The PDK used here is IHP SG13G2 with a modified .lib file: the timing, capacitance and power values were changed, while the .lef, .gds and wire RC files are unchanged. All results below are for the modified .lib, and differ from what the original PDK gives.

--- config.mk ---
export PLATFORM = ihp-sg13g2
export DESIGN_NAME = vector_store_unit
export DESIGN_NICKNAME = d
export VERILOG_FILES = /design/src/rtl/vector_store_unit.sv
export SDC_FILE = /design/constraint.sdc
export NUM_CORES = 1
export LEC_CHECK = 0
export ABC_AREA = 1
export ABC_CLOCK_PERIOD_IN_PS = 2000
export BUFFER_PORTS_ARGS = -buffer_cell sg13g2_buf_4
export CAP_MARGIN = 15
export CORE_MARGIN = 20
export CORE_UTILIZATION = 25
export DETAILED_ROUTE_END_ITERATION = 8
export GPL_TIMING_DRIVEN = 0
export LIB_FILES = /design/modified/sg13g2_stdcell_typ_1p20V_25C.lib
export PLACE_DENSITY = 0.42
export SYNTH_ARGS = -nofsm -noshare
export SYNTH_HDL_FRONTEND = slang
export SYNTH_SLANG_ARGS = --single-unit
--- constraint.sdc ---
create_clock -name clk -period 2 [get_ports clk]
set_input_delay 0.3 -clock clk [delete_from_list [all_inputs] [get_ports clk]]
set_output_delay 0.3 -clock clk [all_outputs]
set_load 0.02 [all_outputs]
--- src/rtl/vector_store_unit.sv ---
// Vector store unit: streams one lane per cycle into data RAM from a registered copy of the request.
// Build option: define VECTOR_STORE_MASK_EN to add the lane_mask port and per-lane write enables.
//
//   state | meaning
//   IDLE  | ready for a request (store_ready=1)
//   STORE | writing lane cnt_q at base_q+cnt_q
//   DONE  | one-cycle completion pulse
`timescale 1ns/1ps
module vector_store_unit #(
    parameter int LANES  = 16,
    parameter int LANE_W = 8,
    parameter int ADDR_W = 12
) (
    input  logic                    clk,
    input  logic                    reset,
    input  logic                    store_valid,
    output logic                    store_ready,
    input  logic [ADDR_W-1:0]       base_address,
    input  logic [LANES*LANE_W-1:0] vector_data,
`ifdef VECTOR_STORE_MASK_EN
    input  logic [LANES-1:0]        lane_mask,
`endif
    input  logic                    flush,
    output logic [ADDR_W-1:0]       mem_address,
    output logic [LANE_W-1:0]       mem_data,
    output logic                    mem_wren,
    output logic                    stall,
    output logic                    done
);

    localparam int CW = (LANES > 1) ? $clog2(LANES) : 1;
    localparam logic [CW-1:0] LAST = CW'(LANES - 1);

    typedef enum logic [1:0] {IDLE, STORE, DONE} state_t;

    state_t                  state_q, state_d;
    logic [CW-1:0]           cnt_q, cnt_d;
    logic [ADDR_W-1:0]       base_q, base_d;
    logic [LANES*LANE_W-1:0] data_q, data_d;
    logic [ADDR_W-1:0]       addr_hold_q;
    logic [LANE_W-1:0]       data_hold_q;
    logic [ADDR_W-1:0]       cur_addr;
    logic [LANE_W-1:0]       cur_data;
    logic                    lane_en;

    assign cur_addr = base_q + ADDR_W'(cnt_q);
    assign cur_data = data_q[cnt_q*LANE_W +: LANE_W];

`ifdef VECTOR_STORE_MASK_EN
    logic [LANES-1:0] mask_q, mask_d;

    assign lane_en = mask_q[cnt_q];

    always_comb begin
        mask_d = mask_q;
        if (!flush && state_q == IDLE && store_valid) begin
            mask_d = lane_mask;
        end
    end

    always_ff @(posedge clk or negedge reset) begin
        if (!reset) begin
            mask_q <= '0;
        end else begin
            mask_q <= mask_d;
        end
    end
`else
    assign lane_en = 1'b1;
`endif

    // flush wins over everything, including a handshake in IDLE
    always_comb begin
        state_d = state_q;
        cnt_d   = cnt_q;
        base_d  = base_q;
        data_d  = data_q;
        if (flush) begin
            state_d = IDLE;
        end else begin
            case (state_q)
                IDLE: begin
                    if (store_valid) begin
                        state_d = STORE;
                        cnt_d   = '0;
                        base_d  = base_address;
                        data_d  = vector_data;
                    end
                end
                STORE: begin
                    if (cnt_q == LAST) begin
                        state_d = DONE;
                    end else begin
                        cnt_d = cnt_q + 1'b1;
                    end
                end
                DONE:    state_d = IDLE;
                default: state_d = IDLE;
            endcase
        end
    end

    always_ff @(posedge clk or negedge reset) begin
        if (!reset) begin
            state_q     <= IDLE;
            cnt_q       <= '0;
            base_q      <= '0;
            data_q      <= '0;
            addr_hold_q <= '0;
            data_hold_q <= '0;
        end else begin
            state_q <= state_d;
            cnt_q   <= cnt_d;
            base_q  <= base_d;
            data_q  <= data_d;
            if (state_q == STORE) begin
                addr_hold_q <= cur_addr;
                data_hold_q <= cur_data;
            end
        end
    end

    // Outputs decode from state so an async reset silences the RAM port immediately
    assign mem_address = (state_q == STORE) ? cur_addr : addr_hold_q;
    assign mem_data    = (state_q == STORE) ? cur_data : data_hold_q;
    assign mem_wren    = (state_q == STORE) && lane_en;
    assign done        = (state_q == DONE);
    assign store_ready = (state_q == IDLE);
    assign stall       = ~store_ready;

endmodule

--- ihp-sg13g2_excerpts/config.mk ---
# Some lines of ihp-sg13g2/config.mk
# A value set with ?= is a default, which the design's own settings replace.
export DONT_USE_CELLS += \
sg13g2_lgcp_1 \
sg13g2_sighold \
sg13g2_slgcp_1 \
sg13g2_dfrbp_2
export IO_PLACER_V ?= Metal2
export IO_PLACER_H ?= Metal3
export MIN_ROUTING_LAYER    ?= Metal2
export MAX_ROUTING_LAYER    ?= Metal5
--- ihp-sg13g2_excerpts/tech.lef ---
# Some lines of ihp-sg13g2/lef/sg13g2_tech.lef
LAYER Metal1
  TYPE ROUTING ;
  DIRECTION HORIZONTAL ;
  PITCH 0.42 ;
  WIDTH 0.16 ;
END Metal1
LAYER Metal2
  TYPE ROUTING ;
  DIRECTION VERTICAL ;
  PITCH 0.48 ;
  WIDTH 0.20 ;
END Metal2
LAYER Metal3
  TYPE ROUTING ;
  DIRECTION HORIZONTAL ;
  PITCH 0.42 ;
  WIDTH 0.20 ;
END Metal3
LAYER Metal4
  TYPE ROUTING ;
  DIRECTION VERTICAL ;
  PITCH 0.48 ;
  WIDTH 0.20 ;
END Metal4
LAYER Metal5
  TYPE ROUTING ;
  DIRECTION HORIZONTAL ;
  PITCH 0.42 ;
  WIDTH 0.20 ;
END Metal5
# Some lines of ihp-sg13g2/lef/sg13g2_stdcell.lef
SITE CoreSite
  CLASS CORE ;
  SIZE 0.48 BY 3.78 ;
END CoreSite
--- ihp-sg13g2_excerpts/setRC.tcl ---
# Some lines of ihp-sg13g2/setRC.tcl
# kohm/um and pF/um, for estimates until the routed wires are extracted.
set_layer_rc -layer Metal2 -resistance 2.53519E-03 -capacitance 1.69121E-04
set_layer_rc -layer Metal3 -resistance 1.54329E-03 -capacitance 1.82832E-04
set_layer_rc -layer Metal4 -resistance 6.31424E-04 -capacitance 1.66454E-04
set_layer_rc -layer Metal5 -resistance 6.84051E-04 -capacitance 8.57431E-05
set_wire_rc -signal -resistance 2.07259E-03 -capacitance 1.73072E-04
set_wire_rc -clock -resistance 2.48603E-03 -capacitance 1.44812E-04
--- ihp-sg13g2_excerpts/modified/cells.lib ---
/* modified .lib: these are not the original PDK's values */
/* Excerpt of the modified library that the flow read. Cells: for some kinds of gate, the type with
   the most instances after synthesis of the first run. It also covers part of the worst setup path
   after synthesis of the first run. Delay tables are given for some arcs of that path, cut to the
   rows and columns near its slews and loads. Where several tables fit an arc's edges, the slowest
   sets its delay; tables that set no delay on this path are left out. The other tables are samples,
   cut to their first index points. Everything else is left out. */
/* /design/modified/sg13g2_stdcell_typ_1p20V_25C.lib (modified) */
library (sg13g2_stdcell_typ_1p20V_25C) {
  delay_model : table_lookup;
  capacitive_load_unit (1,pf);
  leakage_power_unit : "1pW";
  time_unit : "1ns";
  voltage_unit : "1V";
  nom_voltage : 1.2;
  power_lut_template (POWER_7x7ds1) {
    variable_1 : input_transition_time;
    variable_2 : total_output_net_capacitance;
  }
  lu_table_template (TIMING_DELAY_7x7ds1) {
    variable_1 : input_net_transition;
    variable_2 : total_output_net_capacitance;
  }
  power_lut_template (passive_POWER_7x1ds1) {
    variable_1 : input_transition_time;
  }
  cell (sg13g2_a21oi_1) {
    area : 9.072;
    cell_leakage_power : 80.1339;
    pin (Y) {
      direction : "output";
      function : "!((A1*A2)+B1)";
    }
    pin (A1) {
      direction : "input";
      capacitance : 0.00220016;
      rise_capacitance : 0.00217972;
      fall_capacitance : 0.0022206;
    }
    pin (A2) {
      direction : "input";
      capacitance : 0.00222613;
      rise_capacitance : 0.00225995;
      fall_capacitance : 0.00219231;
    }
    pin (B1) {
      direction : "input";
      capacitance : 0.00210115;
      rise_capacitance : 0.00215262;
      fall_capacitance : 0.00204969;
    }
  }
  cell (sg13g2_a21oi_2) {
    area : 14.5152;
    pin (Y) {
      direction : "output";
      function : "!((A1*A2)+B1)";
      timing () {
        related_pin : "A1";
        timing_sense : negative_unate;
        timing_type : combinational;
        cell_fall (TIMING_DELAY_7x7ds1) {
          index_1 ("0.0186, 0.0966");
          index_2 ("0.001, 0.0468, 0.078");
          values ( \
            "0.0400649, 0.148328, 0.219586", \
            "0.0707335, 0.194983, 0.266752" \
          );
        }
      }
    }
    pin (A1) {
      direction : "input";
      capacitance : 0.00424352;
      rise_capacitance : 0.00420342;
      fall_capacitance : 0.00428361;
    }
    pin (A2) {
      direction : "input";
      capacitance : 0.0044386;
      rise_capacitance : 0.00450509;
      fall_capacitance : 0.00437212;
    }
    pin (B1) {
      direction : "input";
      capacitance : 0.00411728;
      rise_capacitance : 0.0042206;
      fall_capacitance : 0.00401395;
    }
  }
  cell (sg13g2_and2_1) {
    area : 9.072;
    cell_leakage_power : 137.61;
    pin (X) {
      direction : "output";
      function : "(A*B)";
      timing () {
        related_pin : "A";
        timing_sense : positive_unate;
        timing_type : combinational;
        cell_rise (TIMING_DELAY_7x7ds1) {
          index_1 ("0.0186, 0.0966");
          index_2 ("0.001, 0.0234");
          values ( \
            "0.0649715, 0.13238", \
            "0.0965175, 0.16488" \
          );
        }
      }
    }
    pin (A) {
      direction : "input";
      capacitance : 0.00177979;
      rise_capacitance : 0.00178106;
      fall_capacitance : 0.00177852;
    }
    pin (B) {
      direction : "input";
      capacitance : 0.00177528;
      rise_capacitance : 0.00181265;
      fall_capacitance : 0.00173792;
    }
  }
  cell (sg13g2_buf_1) {
    area : 7.2576;
    cell_leakage_power : 109.214;
    pin (X) {
      direction : "output";
      function : "A";
      timing () {
        related_pin : "A";
        timing_sense : positive_unate;
        timing_type : combinational;
        cell_rise (TIMING_DELAY_7x7ds1) {
          index_1 ("0.0186, 0.0966");
          index_2 ("0.001, 0.0234");
          values ( \
            "0.0467188, 0.108396", \
            "0.0779958, 0.140274" \
          );
        }
      }
    }
    pin (A) {
      direction : "input";
      capacitance : 0.00205968;
      rise_capacitance : 0.00208638;
      fall_capacitance : 0.00203299;
    }
  }
  cell (sg13g2_dfrbpq_1) {
    area : 48.9888;
    cell_leakage_power : 745.353;
    pin (Q) {
      direction : "output";
      function : "IQ";
      timing () {
        related_pin : "CLK";
        timing_sense : non_unate;
        timing_type : rising_edge;
        cell_rise (TIMING_DELAY_7x7ds1) {
          index_1 ("0.0186, 0.0966");
          index_2 ("0.001, 0.0234");
          values ( \
            "0.178196, 0.252574", \
            "0.221027, 0.29606" \
          );
        }
      }
    }
    pin (CLK) {
      direction : "input";
      capacitance : 0.00249271;
      rise_capacitance : 0.00267242;
      fall_capacitance : 0.00228306;
      internal_power () {
        rise_power (passive_POWER_7x1ds1) {
          index_1 ("0.0186, 0.0966, 0.174");
          values ( \
            "0.0178958, 0.01727, 0.0173128" \
          );
        }
      }
    }
    pin (D) {
      direction : "input";
      capacitance : 0.00127766;
      rise_capacitance : 0.00126858;
      fall_capacitance : 0.00128675;
    }
    pin (RESET_B) {
      direction : "input";
      capacitance : 0.00457799;
      rise_capacitance : 0.00458693;
      fall_capacitance : 0.00457054;
    }
    ff (IQ,IQN) {
      clear : "RESET_B'";
      clocked_on : "CLK";
      next_state : "D";
    }
  }
  cell (sg13g2_inv_1) {
    area : 5.4432;
    cell_leakage_power : 59.223;
    pin (Y) {
      direction : "output";
      function : "!(A)";
    }
    pin (A) {
      direction : "input";
      capacitance : 0.00226529;
      rise_capacitance : 0.00230617;
      fall_capacitance : 0.00222441;
    }
  }
  cell (sg13g2_inv_2) {
    area : 7.2576;
    pin (Y) {
      direction : "output";
      function : "!(A)";
      timing () {
        related_pin : "A";
        timing_sense : negative_unate;
        timing_type : combinational;
        cell_rise (TIMING_DELAY_7x7ds1) {
          index_1 ("0.0186, 0.0966");
          index_2 ("0.001, 0.0468, 0.078");
          values ( \
            "0.0153783, 0.0724998, 0.109692", \
            "0.0289506, 0.108976, 0.147659" \
          );
        }
      }
    }
    pin (A) {
      direction : "input";
      capacitance : 0.00448316;
      rise_capacitance : 0.00456336;
      fall_capacitance : 0.00440295;
    }
  }
  cell (sg13g2_mux2_1) {
    area : 18.144;
    cell_leakage_power : 310.387;
    pin (X) {
      direction : "output";
      function : "(!S*A0)+(S*A1)";
      timing () {
        related_pin : "A0";
        timing_sense : positive_unate;
        timing_type : combinational;
        cell_rise (TIMING_DELAY_7x7ds1) {
          index_1 ("0.0186, 0.0966");
          index_2 ("0.001, 0.0234");
          values ( \
            "0.100314, 0.189982", \
            "0.145406, 0.235497" \
          );
        }
      }
      internal_power () {
        related_pin : "S";
        rise_power (POWER_7x7ds1) {
          index_1 ("0.0186, 0.0966");
          index_2 ("0.001, 0.0234");
          values ( \
            "0.0107106, 0.0111597", \
            "0.0106028, 0.0110291" \
          );
        }
      }
    }
    pin (A0) {
      direction : "input";
      capacitance : 0.00186297;
      rise_capacitance : 0.00189142;
      fall_capacitance : 0.00183451;
    }
    pin (A1) {
      direction : "input";
      capacitance : 0.00193269;
      rise_capacitance : 0.00196102;
      fall_capacitance : 0.00190435;
    }
    pin (S) {
      direction : "input";
      capacitance : 0.00338371;
      rise_capacitance : 0.00341472;
      fall_capacitance : 0.0033527;
    }
  }
  cell (sg13g2_nand2_1) {
    area : 7.2576;
    cell_leakage_power : 66.6214;
    pin (Y) {
      direction : "output";
      function : "!(A*B)";
      internal_power () {
        related_pin : "B";
        rise_power (POWER_7x7ds1) {
          index_1 ("0.0186, 0.0966, 0.174");
          index_2 ("0.001, 0.0234");
          values ( \
            "0.00195651, 0.00210449", \
            "0.0018035, 0.00196796", \
            "0.00192019, 0.0019061" \
          );
        }
      }
    }
    pin (A) {
      direction : "input";
      capacitance : 0.00274163;
      rise_capacitance : 0.00278126;
      fall_capacitance : 0.00270201;
    }
    pin (B) {
      direction : "input";
      capacitance : 0.00282921;
      rise_capacitance : 0.00294123;
      fall_capacitance : 0.00271719;
    }
  }
  cell (sg13g2_nand2_2) {
    area : 10.8864;
    pin (Y) {
      direction : "output";
      function : "!(A*B)";
      timing () {
        related_pin : "B";
        timing_sense : negative_unate;
        timing_type : combinational;
        cell_fall (TIMING_DELAY_7x7ds1) {
          index_1 ("0.0186, 0.0966");
          index_2 ("0.001, 0.0468, 0.078");
          values ( \
            "0.0338752, 0.134517, 0.201674", \
            "0.0579291, 0.171855, 0.239735" \
          );
        }
      }
    }
    pin (A) {
      direction : "input";
      capacitance : 0.00531204;
      rise_capacitance : 0.00540001;
      fall_capacitance : 0.00522408;
    }
    pin (B) {
      direction : "input";
      capacitance : 0.00542747;
      rise_capacitance : 0.00565469;
      fall_capacitance : 0.00520025;
    }
  }
  cell (sg13g2_nor2_1) {
    area : 7.2576;
    cell_leakage_power : 101.167;
    pin (Y) {
      direction : "output";
      function : "!(A+B)";
    }
    pin (A) {
      direction : "input";
      capacitance : 0.00249336;
      rise_capacitance : 0.00246999;
      fall_capacitance : 0.00251673;
    }
    pin (B) {
      direction : "input";
      capacitance : 0.00239363;
      rise_capacitance : 0.00245407;
      fall_capacitance : 0.00233318;
    }
  }
  cell (sg13g2_nor3_2) {
    area : 16.3296;
    pin (Y) {
      direction : "output";
      function : "!(A+B+C)";
      timing () {
        related_pin : "C";
        timing_sense : negative_unate;
        timing_type : combinational;
        cell_rise (TIMING_DELAY_7x7ds1) {
          index_1 ("0.0966, 0.174, 0.3294");
          index_2 ("0.001, 0.0468");
          values ( \
            "0.0827376, 0.336578", \
            "0.0997114, 0.373003", \
            "0.123032, 0.443642" \
          );
        }
      }
    }
    pin (A) {
      direction : "input";
      capacitance : 0.00472295;
      rise_capacitance : 0.00466901;
      fall_capacitance : 0.00477689;
    }
    pin (B) {
      direction : "input";
      capacitance : 0.00471648;
      rise_capacitance : 0.00471512;
      fall_capacitance : 0.00471782;
    }
    pin (C) {
      direction : "input";
      capacitance : 0.00456892;
      rise_capacitance : 0.00470938;
      fall_capacitance : 0.00442844;
    }
  }
  cell (sg13g2_o21ai_1) {
    area : 9.072;
    cell_leakage_power : 189.96;
    pin (Y) {
      direction : "output";
      function : "!((A1+A2)*B1)";
      timing () {
        related_pin : "A1";
        timing_sense : negative_unate;
        timing_type : combinational;
        cell_rise (TIMING_DELAY_7x7ds1) {
          index_1 ("0.0186, 0.0966");
          index_2 ("0.001, 0.0234");
          values ( \
            "0.0828835, 0.277297", \
            "0.118232, 0.31748" \
          );
        }
      }
    }
    pin (A1) {
      direction : "input";
      capacitance : 0.00333783;
      rise_capacitance : 0.00342954;
      fall_capacitance : 0.00324613;
    }
    pin (A2) {
      direction : "input";
      capacitance : 0.00330719;
      rise_capacitance : 0.00349226;
      fall_capacitance : 0.00312212;
    }
    pin (B1) {
      direction : "input";
      capacitance : 0.00317753;
      rise_capacitance : 0.00326662;
      fall_capacitance : 0.00308844;
    }
  }
  cell (sg13g2_xnor2_1) {
    area : 14.5152;
    cell_leakage_power : 210.348;
    pin (Y) {
      direction : "output";
      function : "!(A^B)";
    }
    pin (A) {
      direction : "input";
      capacitance : 0.00573423;
      rise_capacitance : 0.00576808;
      fall_capacitance : 0.00570037;
    }
    pin (B) {
      direction : "input";
      capacitance : 0.00519008;
      rise_capacitance : 0.0052118;
      fall_capacitance : 0.00516835;
    }
  }
  cell (sg13g2_xor2_1) {
    area : 14.5152;
    pin (X) {
      direction : "output";
      function : "(A^B)";
      timing () {
        related_pin : "B";
        timing_sense : positive_unate;
        timing_type : combinational;
        when : "!A";
        cell_fall (TIMING_DELAY_7x7ds1) {
          index_1 ("0.0186, 0.0966");
          index_2 ("0.001, 0.0234, 0.039");
          values ( \
            "0.0842031, 0.147551, 0.18415", \
            "0.116665, 0.181515, 0.218427" \
          );
        }
      }
    }
    pin (A) {
      direction : "input";
      capacitance : 0.00586018;
      rise_capacitance : 0.00592992;
      fall_capacitance : 0.00579042;
    }
    pin (B) {
      direction : "input";
      capacitance : 0.00523832;
      rise_capacitance : 0.00532111;
      fall_capacitance : 0.00515554;
    }
  }
}
(results with the modified .lib)
* Use of the excerpt's cells after synthesis of the first run
** Instances and area
- dfrbpq_1 :: count 166, total area 8132.1 um2
- mux2_1 :: count 137, total area 2485.7 um2
- nand2_1 :: count 76, total area 551.6 um2
- buf_1 :: count 39, total area 283.0 um2
- a21oi_1 :: count 25, total area 226.8 um2
- nor2_1 :: count 18, total area 130.6 um2
- inv_1 :: count 18, total area 98.0 um2
- xnor2_1 :: count 7, total area 101.6 um2
- nand2_2 :: count 7, total area 76.2 um2
- xor2_1 :: count 3, total area 43.5 um2
- o21ai_1 :: count 2, total area 18.1 um2
- inv_2 :: count 2, total area 14.5 um2
- nor3_2 :: count 1, total area 16.3 um2
- a21oi_2 :: count 1, total area 14.5 um2
- and2_1 :: count 1, total area 9.1 um2
- other types (9) :: count 172, total area 1663.8 um2
- total :: count 675, total area 13865.6 um2

* Cell delays on the worst setup path before layout of the first run
Ideal clock, no wire load.
** Launch
- Path type :: flip-flop to output port
- Launch clock arrival :: 0.0000 ns
** Arc by arc
- dfrbpq_1 :: arc CLK->Q, edges rise->rise, input transition 0.0000 ns, fanout 3, load 0.0101 pF, cell delay 0.1980 ns
- nand2_2 :: arc B->Y, edges rise->fall, input transition 0.0592 ns, fanout 2, load 0.0101 pF, cell delay 0.0678 ns
- inv_2 :: arc A->Y, edges fall->rise, input transition 0.0475 ns, fanout 2, load 0.0067 pF, cell delay 0.0285 ns
- a21oi_2 :: arc A1->Y, edges rise->fall, input transition 0.0228 ns, fanout 2, load 0.0071 pF, cell delay 0.0563 ns
- inv_2 :: arc A->Y, edges fall->rise, input transition 0.0461 ns, fanout 1, load 0.0054 pF, cell delay 0.0264 ns
- nand2_2 :: arc A->Y, edges rise->fall, input transition 0.0205 ns, fanout 2, load 0.0079 pF, cell delay 0.0440 ns
- nand2_2 :: arc A->Y, edges fall->rise, input transition 0.0371 ns, fanout 2, load 0.0106 pF, cell delay 0.0404 ns
- nand2_2 :: arc A->Y, edges rise->fall, input transition 0.0409 ns, fanout 1, load 0.0052 pF, cell delay 0.0440 ns
- nand2_2 :: arc A->Y, edges fall->rise, input transition 0.0406 ns, fanout 4, load 0.0129 pF, cell delay 0.0451 ns
- nand4_1 :: arc A->Y, edges rise->fall, input transition 0.0454 ns, fanout 3, load 0.0119 pF, cell delay 0.1562 ns
- nor3_2 :: arc C->Y, edges fall->rise, input transition 0.1700 ns, fanout 4, load 0.0161 pF, cell delay 0.1888 ns
- nand2_2 :: arc A->Y, edges rise->fall, input transition 0.1830 ns, fanout 1, load 0.0052 pF, cell delay 0.0755 ns
- xor2_1 :: arc B->X, edges fall->fall, input transition 0.0555 ns, fanout 1, load 0.0022 pF, cell delay 0.1031 ns
- a21oi_1 :: arc A1->Y, edges fall->rise, input transition 0.0429 ns, fanout 2, load 0.0213 pF, cell delay 0.1954 ns
** End of the path
- Data arrival time :: 1.2697 ns
- Data required time :: 1.7000 ns
- Setup slack :: 0.4303 ns

(results with the modified .lib)
==> key figures, run 1 <==
Layout
  – Multi-input gate area: 5382 µm²
  – Filler instances: 3,395
  – Diodes inserted: 0
  – Final core utilization: 36.77%
  – Share of layout cells above drive strength 1: 29.72%
  – Final layout net count: 1,193
  – Area growth, synth to finish: 43.82%
  – Fin cells: 1,053
  – Register area: 8139 µm²

Floorplan
  – Tap cell count: 0
  – Initial core utilization: 25.57%
  – Row Count: 61
  – # IOs: 168
  – Die area: 75,900 µm²
  – Die Span X: 275.5 µm
  – Placeable Area: 54,230 µm²
  – Die Ht: 275.5 µm

Global routing
  – Total GRT Usage: 7.254%
  – Antenna violations before repair: 0
  – Pin count of the biggest net entering global routing: 17
  – GR Overflow Total: 0
  – Global-route wire length before repair: 58,760 µm
  – Vias in the first global route: 6,843

Setup path
  – Crit path buf inv count: 15
  – Critical Path Fanout Max: 3
  – Flop2flop setup slack: 100 ps
  – Arrival time at the worst endpoint: 1730 ps
  – Critical path cell sequence: inv_4 -> nand2_2 -> buf_1 -> buf_1 -> buf_1 -> buf_1 -> buf_1 -> buf_1 -> buf_1 -> buf_1 -> buf_1 -> buf_1 -> buf_1 -> buf_1 -> buf_2 -> nand2_2 -> xnor2_1 -> a21oi_2 -> buf_8
  – Critical Path RT: 1700 ps
  – Worst path most repeated cell: buf_1
  – Critical Path Source Type: flop
  – CP top delay family: buffers and inverters
  – Crit end category: output pin
  – Setup Crit Path Kind: reg -> out
  – CP max-delay cell: dfrbpq_2
  – CP max stage delay: 230 ps

Timing
  – Final-report hold violation count: 0
  – Slew HR: 89.54%
  – Max-slew violations: 0
  – Crit share post-route: 101.5%
  – Slew of the pin with the lowest slew margin: 262.2 ps
  – Final setup vio count: 2
  – Max-fanout violation count: 1
  – Unrepaired setup endpoints after global routing: yes
  – Final Critical Period: 2029 ps
  – Clock Skew: 8.238 ps
  – Maximum clock rate: 492.9 MHz
  – Setup ws final: -29.00 ps

Power
  – Peak VDD IR: 27.36 mV
  – Net Switching: 3.081 mW
  – Net Sw Frac: 15.45%
  – Share of total power in the clock network: 28.5%
  – Combinational share of power: 25.9%
  – PwrDens: 999.8 nW/µm²
  – Int Pwr: 16.86 mW
  – P_leak: 1733 nW
  – Sequential Power Share: 45.6%

Clock network
  – Worst-skew pair later-pin latency: 340 ps
  – Cts hold-fix bufs: 0
  – CTS H-tree lvls: 5
  – Root Buffer: buf_8
  – Clock tree from TritonCTS: built
  – Num CTS Buffers: 49
  – Clock transition at path regs: 20 ps
  – Max clock buf depth: 3
  – CTS sink cnt: 166

Detailed routing
  – Routed WL per cell: 39.59 µm
  – Starting DRT DRC Count: 203
  – Antenna-violating nets left: 0
  – Detailed-route wire length: 41,690 µm
  – DRC: 0
  – Drt pass-1 iters: 4
  – Average vias per placed instance: 5.789
  – Vias: 6,096

Logic synthesis
  – Seq/Total Area, Yosys: 58.65%
  – YS warnings: 1
  – Synth Register Bits: 166
  – Post-synth cell types: 24
  – Post-Syn Area: 13,870 µm²
  – Synthesized area per cell: 20.54 µm²
  – Syn Inst Count: 675
  – Syn_nets: 819

Place
  – Dpl cells: 913
  – Number of port buffers: 167
  – Placer congestion estimate: 0.5132
  – Dpl hpwl: 32,330 µm

Worst hold path
  – Min-Delay Path Class: in -> reg

Run
  – Max Cap Violations: 0

Run status
  – Failing checks: fanout limit, setup timing
  – Status: finished with violations
==> state kept, by name (all words and copies together), names as in the netlist <==
register     count
state_q          2
addr_hold_q     12
cnt_q            4
base_q          12
data_hold_q      8
data_q         128
==> placed cells by master, fill, tap and decap left out, drive strengths merged <==
cell type | synthesis | layout
nand2 | 83 | 83
a21o | 9 | 9
o21ai | 2 | 2
xor2 | 3 | 3
inv | 21 | 21
a221oi | 1 | 1
xnor2 | 7 | 7
nand4 | 35 | 35
nor2b | 1 | 1
buf | 41 | 419
dfrbpq | 166 | 166
nand2b | 66 | 66
nor3 | 3 | 3
mux2 | 137 | 137
a21oi | 26 | 26
and2 | 1 | 1
nand3 | 55 | 55
nor2 | 18 | 18
==> final timing paths <==
path / cells after the start / endpoint / startpoint
worst max-delay path: 19 / mem_address[1] / cnt_q[1]
worst min-delay path: 3 / base_q[7] / base_address[7]
worst max register to register: 20 / data_hold_q[5] / cnt_q[0]
worst min register to register: 2 / state_q[1] / state_q[0]
max in group asynchronous: 4 / data_q[46] / reset
min in group asynchronous: 2 / cnt_q[2] / reset
==> cell families after synthesis <==
kind of cell,Yosys count,share of synthesized area [%]
flip-flops,166,58.65
buffers and inverters,62,3.062
multiplexers,137,17.93
AO/OA/AOI/OAI,38,2.800
XOR/XNOR,10,1.047
AND/OR/NAND/NOR,262,16.51
==> power by group through the flow <==
stage	clock network (mW)	registers, mW	logic (mW)
2_1_floorplan	0	9.04	1.64
3_3_place_gp	0	9.14	3.08
3_5_place_dp	0	9.12	3.28
4_1_cts	5.75	9.09	4.56
5_1_grt	5.89	9.15	5.54
6_report	5.69	9.09	5.16
==> worst reg2reg max path, stage delays in order (launching register included) <==
cell	delay, ps
dfrbpq_2	220
buf_8	80
buf_16	80
nor2_2	150
buf_8	120
buf_16	70
nand2_1	50
nand4_1	60
nand3_1	140
a21oi_2	100
a21o_1	110
buf_1	80
buf_1	60
buf_1	60
buf_1	60
buf_1	60
buf_1	60
buf_1	50
buf_1	50
buf_1	50
buf_1	60
==> per-layer routing <==
metal / up-vias / wire length, µm / track usage [%]
Metal4: 0 / 160 / 0
Metal1: 3222 / - / -
Metal2: 2833 / 20770 / 16.38
Metal3: 41 / 20760 / 12.94
Metal5: - / 0 / 0
==> cells in the mapped netlist, drive strengths merged <==
master | instances | area (µm²)
nand4 | 35 | 381.0
xor2 | 3 | 43.55
a221oi | 1 | 14.52
a21oi | 26 | 241.3
dfrbpq | 166 | 8132
nor2b | 1 | 9.072
mux2 | 137 | 2486
nor2 | 18 | 130.6
nor3 | 3 | 34.47
nand2 | 83 | 627.8
xnor2 | 7 | 101.6
nand2b | 66 | 598.8
inv | 21 | 123.4
and2 | 1 | 9.072
nand3 | 55 | 499.0
buf | 41 | 301.2
a21o | 9 | 114.3
o21ai | 2 | 18.14
==> cell type report <==
type / instances / area share, %
Sequential cell: 166 / 40.82
Multi-Input combinational cell: 447 / 26.99
Timing Repair Buffer: 324 / 21.17
Clock buffer: 55 / 7.815
Buffer: 40 / 2.384
Inverter: 21 / 0.8279
==> stage by stage <==
stage / hold slack (ps) / TNS (ps) / area, µm² / worst slack [ps] / power [mW]
after floorplan: 289.9 / 0 / 13870 / 430.3 / 10.68
after global placement: 310.2 / -331.6 / 16290 / -116.9 / 12.22
after detailed placement: 325.5 / -3052 / 16810 / -458.5 / 12.40
after CTS: 117.2 / -238.7 / 19450 / -64.38 / 19.40
after global routing: 116.7 / -1616 / 19940 / -182.3 / 20.57
final: 150.3 / -49.68 / 19940 / -29.00 / 19.94
==> timing repair <==
action	4_1_cts	5_1_grt
gates resized for setup	106	48
pin swaps	17	28
setup buffers	65	31
setup endpoints to repair	17	16
Power figures use the tool's default switching activity.
==> inputs of run 2 (changes only) <==
--- a/config.mk
+++ b/config.mk
@@ -14,7 +14,7 @@
 export DETAILED_ROUTE_END_ITERATION = 8
 export GPL_TIMING_DRIVEN = 0
 export LIB_FILES = /design/modified/sg13g2_stdcell_typ_1p20V_25C.lib
-export PLACE_DENSITY = 0.42
+export PLACE_DENSITY_LB_ADDON = 0.1
 export SYNTH_ARGS = -nofsm -noshare
 export SYNTH_HDL_FRONTEND = slang
 export SYNTH_SLANG_ARGS = --single-unit
(results with the modified .lib)
==> key figures, run 2 (same netlist as run 1, synthesis figures left out) <==
Setup path
  – CP max-delay cell: dfrbpq_2
  – Crit end category: output pin
  – CP max stage delay: 230 ps (about the same)
  – Critical Path RT: 1700 ps (about the same)
  – Critical Path Source Type: flop
  – FF-to-FF Start: cnt_q[1]
  – Worst Setup SP: cnt_q[1]
  – RR Endpoint: addr_hold_q[11]
  – Setup Crit Path Kind: reg -> out
  – Critical path cell sequence: inv_4 -> nand2_2 -> a21oi_2 -> inv_2 -> nand2_2 -> nand2_2 -> nand2_2 -> nand2_2 -> nand4_1 -> nor3_2 -> buf_2 -> buf_1 -> nand2_2 -> xor2_1 -> a21oi_2 -> buf_8
  – Critical Path Fanout Max: 4 (+1)
  – Worst path most repeated cell: nand2_2
  – CP endpoint: mem_address[10]
  – Arrival time at the worst endpoint: 1750 ps (+20 ps)
  – Worst-case reg-to-reg path depth: 25 (+25%)
  – Flop2flop setup slack: 20 ps (-80 ps)

Layout
  – Fin cells: 1,051 (-0.19%)
  – Filler instances: 3,390 (-0.15%)
  – Diodes inserted: 0 (unchanged)
  – Most flops, register: data_q
  – Final core utilization: 36.73% (-0.044 points)
  – Registers with the most flip-flops: data_q x128, addr_hold_q x12, base_q x12
  – Area growth, synth to finish: 43.65%
  – Multi-input gate area: 5371 µm² (-0.20%)
  – Share of layout cells above drive strength 1: 29.31% (-0.42 points)
  – Most frequent cells in the layout: buf_4 (163), dfrbpq_1 (160), buf_1 (145)
  – Register area: 8143 µm² (about the same)
  – Most common cell after layout, fill and taps aside: buf_4
  – Final Cell Area: 19,920 µm² (-0.12%)
  – Final layout net count: 1,191 (-0.17%)
  – Max reg flops: 128 (unchanged)

Power
  – P_leak: 1733 nW (about the same)
  – PwrDens: 996.8 nW/µm² (-0.30%)
  – Power Total: 19.85 mW (-0.42%)
  – Peak VDD IR: 12.85 mV (-53%)

Timing
  – Final-report hold violation count: 0 (unchanged)
  – Final Critical Period: 2052 ps (+22.68 ps)
  – Final hold slack: 160.6 ps (+10.27 ps)
  – Maximum clock rate: 487.4 MHz (-1.1%)
  – Crit share post-route: 102.6% (+1.1 points)
  – Clock Skew: 6.670 ps (-1.569 ps)
  – Max-fanout violation count: 1 (unchanged)
  – Slew of the pin with the lowest slew margin: 242.0 ps (-20.25 ps)
  – Setup Total Neg Slack: -71.74 ps (-22.06 ps)
  – Final setup vio count: 2 (unchanged)
  – Max-slew violations: 0 (unchanged)
  – Unrepaired setup endpoints after global routing: yes
  – Setup ws final: -51.68 ps (-22.68 ps)
  – Slew HR: 90.35% (+0.81 points)

Detailed routing
  – DRC: 0 (unchanged)
  – Drt pass-1 iters: 4 (unchanged)
  – Vias: 6,060 (-0.59%)
  – Starting DRT DRC Count: 243 (+20%)
  – Routed WL per cell: 40.36 µm (+1.9%)
  – Average vias per placed instance: 5.766 (-0.40%)
  – Detailed-route wire length: 42,420 µm (+1.8%)
  – Antenna-violating nets left: 0 (unchanged)

Place
  – Post-place setup slack: -327.3 ps (+131.1 ps)
  – Dpl cells: 914 (+0.11%)
  – Placer congestion estimate: 0.5150 (+0.35%)
  – Dpl hpwl: 33,520 µm (+3.7%)
  – Number of port buffers: 167 (unchanged)
  – Post-DP Area: 16,810 µm² (about the same)

Floorplan
  – Tap cell count: 0 (unchanged)
  – Die Span X: 275.5 µm (unchanged)
  – Die Ht: 275.5 µm (unchanged)
  – Die area: 75,900 µm² (unchanged)
  – Row Count: 61 (unchanged)
  – Placeable Area: 54,230 µm² (unchanged)
  – # IOs: 168 (unchanged)
  – Initial core utilization: 25.57% (unchanged)

Clock network
  – Num CTS Buffers: 49 (unchanged)
  – Clock transition at path regs: 20 ps (about the same)
  – CTS H-tree lvls: 5 (unchanged)
  – CTS sink cnt: 166 (unchanged)
  – Worst-skew pair later-pin latency: 330 ps (about the same)
  – Root Buffer: buf_8
  – Clock tree from TritonCTS: built
  – Max clock buf depth: 3 (unchanged)

Global routing
  – Pin count of the biggest net entering global routing: 17 (unchanged)
  – GR Overflow Total: 0 (unchanged)
  – Antenna violations before repair: 0 (unchanged)
  – Global-route wire length before repair: 59,720 µm (+1.6%)
  – Total GRT Usage: 7.401% (+0.15 points)
  – Vias in the first global route: 6,949 (+1.5%)

Worst hold path
  – Min-Delay Path Class: in -> reg
  – Hold depth: 3 (unchanged)

Run status
  – Status: finished with violations
  – Failing checks: fanout limit, setup timing

Run
  – Max Cap Violations: 0 (unchanged)
## run 2: cell type report
type | instances | share of cell area (%)
clock buffers | 55 | 7.825
plain buffers | 40 | 2.642
repair buffers | 322 | 20.88
multi-input cells | 447 | 26.96
flip-flops and latches | 166 | 40.88
inverters | 21 | 0.8107
## run 2: worst min path at each step
stage	from	end	slack (ps)
floorplan	state_q[0]	state_q[1]	290
global placement	state_q[0]	state_q[1]	310
detailed placement	state_q[0]	state_q[1]	310
CTS	base_address[7]	base_q[7]	130
global route	base_address[7]	base_q[7]	140
finish	base_address[7]	base_q[7]	160
## run 2: repair_timing
item | in CTS | in global routing
hold buffers | 0 | 0
gates resized for setup | 112 | 39
pin swaps | 24 | 31
setup buffers | 83 | 19
endpoints found under the setup margin | 16 | 18
## run 2: critical path: cells and delay by family, from the launching register on
kind | cells | cell delay (ps)
and+or+nand+nor | 8 | 540
buffers and inverters | 5 | 340
DFF | 1 | 230
AOI/OAI and AO/OA | 2 | 180
xor gates and xnor gates | 1 | 120
## run 2: layer usage
layer / vias up / GRT usage [%] / routed length, µm
Metal1: 3217 / - / -
Metal2: 2754 / 16.69 / 20830
Metal3: 89 / 13.04 / 20590
Metal4: 0 / 0.2197 / 1006
Metal5: - / 0 / 0
## run 2: power breakdown
group | switching (mW) | internal (mW) | total, mW
Clock | 1.08 | 4.58 | 5.66
Sequential | 0.240 | 8.87 | 9.11
Combinational | 1.73 | 3.36 | 5.09
==> inputs of run 3 (changes only) <==
--- a/config.mk
+++ b/config.mk
@@ -12,9 +12,9 @@
 export CORE_MARGIN = 20
 export CORE_UTILIZATION = 25
 export DETAILED_ROUTE_END_ITERATION = 8
-export GPL_TIMING_DRIVEN = 0
 export LIB_FILES = /design/modified/sg13g2_stdcell_typ_1p20V_25C.lib
 export PLACE_DENSITY_LB_ADDON = 0.1
+export RECOVER_POWER = 100
 export SYNTH_ARGS = -nofsm -noshare
 export SYNTH_HDL_FRONTEND = slang
 export SYNTH_SLANG_ARGS = --single-unit
(results with the modified .lib)
==> key figures, run 3 (same netlist as run 1, synthesis figures left out) <==
Clock network
  – Clock tree from TritonCTS: built
  – Clock transition at path regs: 20 ps (about the same)
  – Root Buffer: buf_8
  – Worst-skew pair later-pin latency: 330 ps (about the same)
  – CTS sink cnt: 166 (unchanged)
  – Num CTS Buffers: 49 (unchanged)
  – Max clock buf depth: 3 (unchanged)
  – CTS H-tree lvls: 5 (unchanged)

Power
  – Share of total power in the clock network: 30.7% (+2.2 points)
  – Int Pwr: 15.65 mW (-6.9%)
  – Combinational share of power: 19.4% (-6.2 points)
  – Net Switching: 2.665 mW (-13%)
  – PwrDens: 976.5 nW/µm² (-2.0%)
  – Sequential Power Share: 49.8% (+3.9 points)
  – P_leak: 1759 nW (+1.5%)
  – Peak VDD IR: 26.37 mV (+110%)
  – Net Sw Frac: 14.55% (-0.79 points)

Detailed routing
  – Vias: 5,746 (-5.2%)
  – Drt pass-1 iters: 4 (unchanged)
  – Average vias per placed instance: 5.875 (+1.9%)
  – Wl on Metal2: 17,640 µm (-15%)
  – Routed WL per cell: 36.90 µm (-8.6%)
  – Detailed-route wire length: 36,090 µm (-15%)
  – DRC: 0 (unchanged)
  – Starting DRT DRC Count: 137 (-44%)
  – Metal4 wire len: 507 µm (-50%)
  – Antenna-violating nets left: 0 (unchanged)
  – Routed wire length on Metal3: 17,930 µm (-13%)

Run status
  – Status: finished with violations
  – Failing checks: fanout limit

Setup path
  – Critical Path RT: 1700 ps (about the same)
  – Crit path buf inv count: 5 (unchanged)
  – Setup Crit Path Kind: reg -> out
  – FF-to-FF Start: state_q[1]
  – CP max stage delay: 240 ps (about the same)
  – Critical Path Fanout Max: 5 (+1)
  – CP max-delay cell: dfrbpq_2
  – Critical path cell sequence: nand2_2 -> inv_2 -> a21oi_2 -> inv_2 -> nand2_2 -> nand2_2 -> nand2_2 -> nand2_2 -> nand4_1 -> nor3_2 -> buf_2 -> buf_1 -> xnor2_1 -> a21oi_1 -> buf_4
  – Crit end category: output pin
  – CP top delay family: simple AND/OR/NAND/NOR gates
  – Worst Setup SP: cnt_q[0]
  – Arrival time at the worst endpoint: 1640 ps (-110 ps)
  – Worst path most repeated cell: nand2_2
  – Critical Path Source Type: flop

Floorplan
  – Die Ht: 275.5 µm (unchanged)
  – Die Span X: 275.5 µm (unchanged)
  – Placeable Area: 54,230 µm² (unchanged)
  – Initial core utilization: 25.57% (unchanged)
  – Row Count: 61 (unchanged)
  – # IOs: 168 (unchanged)
  – Die area: 75,900 µm² (unchanged)
  – Tap cell count: 0 (unchanged)

Place
  – Dpl hpwl: 29,040 µm (-13%)
  – Dpl cells: 900 (-1.5%)
  – Post-DP Area: 16,750 µm² (-0.40%)
  – Number of port buffers: 167 (unchanged)
  – Placer congestion estimate: 0.5301 (+2.9%)

Layout
  – Final layout net count: 1,118 (-6.1%)
  – Final core utilization: 34.59% (-2.1 points)
  – Most common cell after layout, fill and taps aside: buf_4
  – Diodes inserted: 0 (unchanged)
  – Registers with the most flip-flops: data_q x128, addr_hold_q x12, base_q x12
  – Multi-input gate area: 5349 µm² (-0.41%)
  – Final Cell Area: 18,760 µm² (-5.8%)
  – Most frequent cells in the layout: buf_4 (170), dfrbpq_1 (164), mux2_1 (137)
  – Share of layout cells above drive strength 1: 28.32% (-0.98 points)
  – Fin cells: 978 (-6.9%)
  – Area growth, synth to finish: 35.29%
  – Filler instances: 3,465 (+2.2%)
  – Register area: 8136 µm² (about the same)
  – Max reg flops: 128 (unchanged)
  – Most flops, register: data_q

Timing
  – Max-fanout violation count: 1 (unchanged)
  – Final-report hold violation count: 0 (unchanged)
  – Maximum clock rate: 515.3 MHz (+5.7%)
  – Slew of the pin with the lowest slew margin: 235.3 ps (-6.703 ps)
  – Max-slew violations: 0 (unchanged)
  – Final setup vio count: 0 (-2)
  – Unrepaired setup endpoints after global routing: yes
  – Slew HR: 90.62% (+0.27 points)
  – Final Critical Period: 1941 ps (-111.0 ps)
  – Clock Skew: 5.776 ps (-0.8937 ps)
  – Crit share post-route: 97.04% (-5.5 points)

Global routing
  – Global-route wire length before repair: 51,950 µm (-13%)
  – GR Util Metal2: 13.69% (-3.0 points)
  – Metal4 track demand over resource: 0.1803% (-0.039 points)
  – GR Overflow Total: 0 (unchanged)
  – Total GRT Usage: 6.246% (-1.2 points)
  – Antenna violations before repair: 0 (unchanged)
  – Vias in the first global route: 6,576 (-5.4%)
  – GRT Max-Usage Layer: Metal2
  – Metal3 usage: 11.32% (-1.7 points)
  – Pin count of the biggest net entering global routing: 17 (unchanged)

Worst hold path
  – Min-delay src: base_address[8]
  – Min-Delay Path Class: in -> reg

Run
  – Max Cap Violations: 0 (unchanged)
-- run 3: changes by cell type in the layout (fill, tap and decap cells not counted), moves of 4 or more --
cell,change
dfrbpq_2,-4
buf_8,-17
buf_16,-9
buf_4,+7
buf_1,-52
dfrbpq_1,+4
-- run 3: area by class of cell --
cell class	instances	share of cell area [%]
inverter	21	0.7157
sequential	166	43.37
clock buffer	55	8.308
timing repair buffer	289	19.09
multi-input combinational	447	28.51
-- run 3: what timing repair did --
item	CTS	global route
hold buffers	0	0
pin swaps	3	19
gates resized for setup	22	45
cloned	0	0
setup buffers	5	20
endpoints found under the hold margin	0	0
setup endpoints to repair	11	13
-- run 3: final timing paths --
check,cells after the start,to,slack (ps)
max,15,mem_address[9],60
min,3,base_q[8],170
max reg2reg,6,data_q[91],540
min reg2reg,2,state_q[1],330
max in group asynchronous,4,data_q[25],1010
min in group asynchronous,2,data_q[39],490
-- run 3: worst register-to-register path: cells and delay by family (launching register included) --
| family | cells | stage delay (ps) |
|---|---|---|
| simple gates | 2 | 310 |
| buf+inv | 3 | 580 |
| mux | 1 | 220 |
| flops | 1 | 210 |
-- run 3: routing by layer --
metal | up-vias | part of all wire [%]
Metal1 | 3066 | -
Metal2 | 2604 | 49
Metal3 | 70 | 50
Metal4 | 6 | 1.4
Metal5 | - | 0.036
-- run 3: per-stage QoR --
stage | power (mW) | hold WS [ps] | setup TNS, ps | setup slack, ps
CTS | 17.98 | 138.8 | 0 | 0.8961
global placement | 12.22 | 330.3 | 0 | 200.2
detailed placement | 12.21 | 338.9 | 0 | 176.0
finish | 18.32 | 166.4 | 0 | 59.27
floorplan | 10.68 | 289.9 | 0 | 430.3
global route | 18.88 | 133.8 | -404.3 | -106.6
-- run 3: power by group through the flow --
stage,Sequential (mW),Clock [mW],Combinational [mW]
floorplan,9.04,0,1.64
finish,9.12,5.63,3.56
detailed placement,9.17,0,3.04
global route,9.19,5.84,3.85
CTS,9.13,5.68,3.17
global placement,9.17,0,3.05
